**src/rtl/io_access_ctrl.sv**
```systemverilog
// MMIO controller for board IO: LED/segment write registers, non-blocking LED/button reads,
// and a blocking switch read that stalls the CPU until a debounced confirm-button press.
module io_access_ctrl #(
  parameter logic [31:0] SEG_ADDR        = 32'hFFFF_FFF0,
  parameter logic [31:0] LED_ADDR        = 32'hFFFF_FC60,
  parameter logic [31:0] SW_ADDR         = 32'hFFFF_FC70,
  parameter logic [31:0] BTN_ADDR        = 32'hFFFF_FC74,
  parameter int unsigned DEBOUNCE_CYCLES = 200000
) (
  input  logic        clk,
  input  logic        rst,
  input  logic        mem_rd_i,
  input  logic        mem_wr_i,
  input  logic [31:0] addr_i,
  input  logic [31:0] wdata_i,
  output logic [31:0] rdata_o,
  output logic        io_hit_o,
  output logic        stall_o,
  input  logic [15:0] sw_in_i,
  input  logic        confirm_btn_i,
  output logic [15:0] led_out_o,
  output logic [31:0] seg_data_o
);

  localparam int unsigned CntW = $clog2(DEBOUNCE_CYCLES);
  localparam logic [CntW-1:0] CntMax = CntW'(DEBOUNCE_CYCLES - 1);

  typedef enum logic [1:0] {StIdle, StWait, StDone} state_e;

  state_e          state_q, state_d;
  logic            btn_sync1_q, btn_sync2_q;
  logic [15:0]     sw_sync1_q, sw_sync2_q;
  logic [CntW-1:0] db_cnt_q, db_cnt_d;
  logic            db_level_q, db_level_d;
  logic            db_prev_q;
  logic [15:0]     sw_latch_q, sw_latch_d;
  logic [15:0]     led_q, led_d;
  logic [31:0]     seg_q, seg_d;
  logic            press;
  logic            is_rd;
  logic            sw_req;
  logic            stall;

  assign press  = db_level_q & ~db_prev_q;
  // A simultaneous store wins over the load, so the load is not seen at all.
  assign is_rd  = mem_rd_i & ~mem_wr_i;
  assign sw_req = is_rd & (addr_i == SW_ADDR);

  assign io_hit_o = (mem_rd_i | mem_wr_i) &
                    ((addr_i == SEG_ADDR) | (addr_i == LED_ADDR) |
                     (addr_i == SW_ADDR)  | (addr_i == BTN_ADDR));

  // Held in reset, the state register is already IDLE; this also kills the IDLE-cycle stall.
  assign stall_o    = stall & rst;
  assign led_out_o  = led_q;
  assign seg_data_o = seg_q;

  always_comb begin
    db_cnt_d   = '0;
    db_level_d = db_level_q;
    if (btn_sync2_q != db_level_q) begin
      if (db_cnt_q == CntMax) begin
        db_level_d = btn_sync2_q;
      end else begin
        db_cnt_d = db_cnt_q + 1'b1;
      end
    end
  end

  always_comb begin
    led_d = led_q;
    seg_d = seg_q;
    if (mem_wr_i && addr_i == LED_ADDR) led_d = wdata_i[15:0];
    if (mem_wr_i && addr_i == SEG_ADDR) seg_d = wdata_i;
  end

  always_comb begin
    state_d    = state_q;
    sw_latch_d = sw_latch_q;
    stall      = 1'b0;
    rdata_o    = '0;
    unique case (state_q)
      StIdle: begin
        if (sw_req) begin
          stall   = 1'b1;
          state_d = StWait;
        end else if (is_rd && addr_i == LED_ADDR) begin
          rdata_o = {16'b0, led_q};
        end else if (is_rd && addr_i == BTN_ADDR) begin
          rdata_o = {31'b0, db_level_q};
        end
      end
      StWait: begin
        if (!sw_req) begin
          state_d = StIdle;
        end else begin
          stall = 1'b1;
          if (press) begin
            sw_latch_d = sw_sync2_q;
            state_d    = StDone;
          end
        end
      end
      StDone: begin
        rdata_o = {16'b0, sw_latch_q};
        state_d = StIdle;
      end
      default: state_d = StIdle;
    endcase
  end

  always_ff @(posedge clk or negedge rst) begin
    if (!rst) begin
      state_q     <= StIdle;
      btn_sync1_q <= 1'b0;
      btn_sync2_q <= 1'b0;
      sw_sync1_q  <= '0;
      sw_sync2_q  <= '0;
      db_cnt_q    <= '0;
      db_level_q  <= 1'b0;
      db_prev_q   <= 1'b0;
      sw_latch_q  <= '0;
      led_q       <= '0;
      seg_q       <= '0;
    end else begin
      state_q     <= state_d;
      btn_sync1_q <= confirm_btn_i;
      btn_sync2_q <= btn_sync1_q;
      sw_sync1_q  <= sw_in_i;
      sw_sync2_q  <= sw_sync1_q;
      db_cnt_q    <= db_cnt_d;
      db_level_q  <= db_level_d;
      db_prev_q   <= db_level_q;
      sw_latch_q  <= sw_latch_d;
      led_q       <= led_d;
      seg_q       <= seg_d;
    end
  end

endmodule

```
**config.mk**
```make
export PLATFORM = asap7
export DESIGN_NAME = io_access_ctrl
export DESIGN_NICKNAME = d
export VERILOG_FILES = /design/src/rtl/io_access_ctrl.sv
export SDC_FILE = /design/constraint.sdc
export NUM_CORES = 1
export LEC_CHECK = 0
export BUFFER_PORTS_ARGS = -buffer_cell BUFx2_ASAP7_75t_R
export CORE_MARGIN = 1
export CORE_UTILIZATION = 57
export CORNER = WC
export DETAILED_ROUTE_END_ITERATION = 8
export MAX_ROUTING_LAYER = M5
export PLACE_DENSITY = 0.86
export SETUP_SLACK_MARGIN = 2.0
export SLEW_MARGIN = 30
export SYNTH_ARGS = -nofsm -noshare
export SYNTH_HDL_FRONTEND = slang
export SYNTH_SLANG_ARGS = --single-unit
```
**constraint.sdc**
```tcl
# times in ps, capacitances in fF
create_clock -name clk -period 1340 [get_ports clk]
set_input_delay 201 -clock clk [delete_from_list [all_inputs] [get_ports clk]]
set_output_delay 201 -clock clk [all_outputs]
set_load 0.5 [all_outputs]
```
==> out/metrics.cfg <==
[cells_and_area]
drive_above_1_share=0.341
stdcell_area_um2=99.1
fill_cells=633
antenna_cells=0
syn_to_final_growth_pct=30.0
nNetsFinal=837
fin_util=0.760

[placed_design]
dpl_cell_area_um2=94.1
port_buffers=150
place_congestion=0.668
dpl.hpwl_um=1180

[yosys]
synth_xor_area_frac=0.00861
ys_warn_count=1
synth_simple_gate_area_frac=0.182
postSynthCellCount=478
avgSynthCellArea_um2=0.159
synth_area_um2=76.2
yosysSeqAreaShare=0.597
synth_comb_area_leader=simple AND/OR/NAND/NOR gates
synth_compound_area_frac=0.128
ys_types=30
synth_fa_ha_area_frac=0
synth-seq-cells=120

[sta]
post-route-period-util=0.627
rsz0062_at_grt=false
hold_slack_ps=60.7
hold_viol=0
min_period_ps=841
setup_viol=0
finalSetupTns_ps=0
max_freq_ghz=1.19
maxSlewHeadroom=0.404
maxSlewViolCount=0
worst_slew_pin_slew_ps=191
clock_skew_ps=7.69

[cts]
postCtsSetupRepairBufs=0
cts_tree=done
hold_buffers=0
cts_resized=0
cts_buffers=17
root_buffer=BUFx4
htreeDepth=4
clk_latency_ps=121
clk_pin_slew_ps=21
cts_sinks=120
clk_path_buf_depth=2

[grt]
grt_pass1_wl_um=2450
grt_use_total=0.138
grt_pass1_vias=5164
overflow=0
grt_max_degree=38

[detailed_routing]
drc=0
dr.first_iter.drc_count=99
first_pass_iters=3
drtAntennaViolNets=0
drt-total-wl_um=1540
wl_per_cell_um=1.81
num_vias=5367
avgViaCountPerCell=6.32

[critical_path]
startpoint_type=input port
crit_arrival_ps=640
endpoint_kind=output pin
required_ps=1139
path_class=in -> out
critPathMaxFanout=37

[floorplan]
rows=42
fp.dieW_um=13.6
ios=167
start_util=0.584
dieArea_um2=184
coreArea_um2=130
die_h_um=13.6

[pwr]
finalPower_uw=154
power.density_nw_per_um2=1560
leakage_nw=1070
vdd_drop_max_mv=0.875

[status]
status=finished clean

[min_path]
hold_path.class=reg -> reg

[job]
drv_cap=0

sequential cells by signal (all words and copies together), names as in the netlist:
name	flops
btn_sync1_q	1
btn_sync2_q	1
db_cnt_q	18
db_level_q	1
db_prev_q	1
led_out_o	16
seg_data_o	32
state_q	2
sw_latch_q	16
sw_sync1_q	16
sw_sync2_q	16
where the power goes:
| group | leakage [nW] | switching (mW) | internal (mW) |
|---|---|---|---|
| registers | 261 | 0.000620 | 0.0559 |
| logic | 715 | 0.00558 | 0.00380 |
| clock network | 98.9 | 0.0339 | 0.0535 |
layout make-up:
type | instances | area, µm² | share of cell area
repair buffers | 161 | 12.6 | 0.127
tie cells | 136 | 5.95 | 0.0600
flip-flops and latches | 120 | 45.5 | 0.459
inverters | 77 | 3.37 | 0.0340
multi-input cells | 239 | 24.2 | 0.245
clock inverters | 9 | 0.773 | 0.00780
well taps | 84 | 2.45 | 0.0247
clock buffers | 23 | 4.27 | 0.0431
metrics by stage:
stage | setup WS (ps) | cells
after detailed placement | 505 | 817
final | 499 | 849
after CTS | 503 | 849
after global placement | 503 | 810
after floorplan | 623 | 612
after global routing | 488 | 849
synthesized netlist by cell type:
master / number / area share
AND3x1: 35 / 0.040
OR3x1: 54 / 0.062
BUFx6f: 1 / 0.0019
AND2x4: 1 / 0.0019
XOR2x2: 3 / 0.0063
OR4x1: 3 / 0.0040
NOR3x1: 1 / 0.0021
AND4x1: 12 / 0.016
AND5x1: 3 / 0.0046
AND2x2: 4 / 0.0046
AOI21x1: 16 / 0.024
AND4x2: 1 / 0.0015
TIELOx1: 1 / 0.00057
NAND3x1: 1 / 0.0021
INVx1: 77 / 0.044
XNOR2x1: 1 / 0.0023
OA21x2: 49 / 0.066
OAI21x1: 2 / 0.0031
NAND2x1: 17 / 0.020
OR2x2: 7 / 0.0080
DFFASRHQNx1: 120 / 0.60
TIEHIx1: 1 / 0.00057
AO21x1: 1 / 0.0011
NOR2x1: 7 / 0.0080
NAND3x2: 1 / 0.0038
OA211x2: 2 / 0.0031
BUFx2: 36 / 0.034
BUFx3: 3 / 0.0034
OR5x1: 2 / 0.0031
OAI22x1: 16 / 0.031
cells in the final DEF, fill, tap and decap left out, types with 3 or more instances in the layout:
| cell type | netlist | final |
|---|---|---|
| AND2x2 | 4 | 4 |
| AND3x1 | 35 | 35 |
| AND4x1 | 12 | 12 |
| AND5x1 | 3 | 3 |
| AOI21x1 | 16 | 16 |
| BUFx10 | 0 | 18 |
| BUFx2 | 36 | 154 |
| BUFx3 | 3 | 3 |
| DFFASRHQNx1 | 120 | 120 |
| INVx1 | 77 | 77 |
| INVx3 | 0 | 4 |
| INVx5 | 0 | 3 |
| NAND2x1 | 17 | 17 |
| NOR2x1 | 7 | 7 |
| OA21x2 | 49 | 49 |
| OAI22x1 | 16 | 16 |
| OR2x2 | 7 | 7 |
| OR3x1 | 54 | 54 |
| OR4x1 | 3 | 3 |
| TIEHIx1 | 1 | 120 |
| TIELOx1 | 1 | 16 |
| XOR2x2 | 3 | 3 |
per-layer routing:
layer	part of all wire	GRT usage	routed length, µm
M4	0.099	0.0352	153
M3	0.49	0.210	759
M5	0.069	0.0517	106
M2	0.34	0.225	519
M6	0	-	0
M7	0	-	0
final timing paths:
path	from	to	slack [ps]	cells after the start
min in group asynchronous	rst	seg_data_o[23]	89	1
worst min register to register	sw_sync1_q[15]	sw_sync2_q[15]	61	1
max in group asynchronous	rst	sw_sync1_q[12]	1000	5
worst min-delay path	sw_sync1_q[15]	sw_sync2_q[15]	61	1
worst max register to register	db_cnt_q[0]	db_cnt_q[17]	835	5
worst max-delay path	addr_i[24]	io_hit_o	499	8
kinds of logic (layout without fill, tap and decap cells):
| kind of cell | Yosys count | count (layout) |
|---|---|---|
| flops | 120 | 120 |
| buf+inv | 117 | 270 |
| compound gates | 86 | 86 |
| other cells | 2 | 136 |
| simple gates | 149 | 149 |
| xor+xnor | 4 | 4 |
critical path: stages:
cell	delay [ps]
BUFx2	23
AND4x1	25
AND5x1	41
NAND3x1	91
BUFx2	134
INVx1	30
OA211x2	60
BUFx2	31
Note: power is estimated with default switching activity, not from simulation.
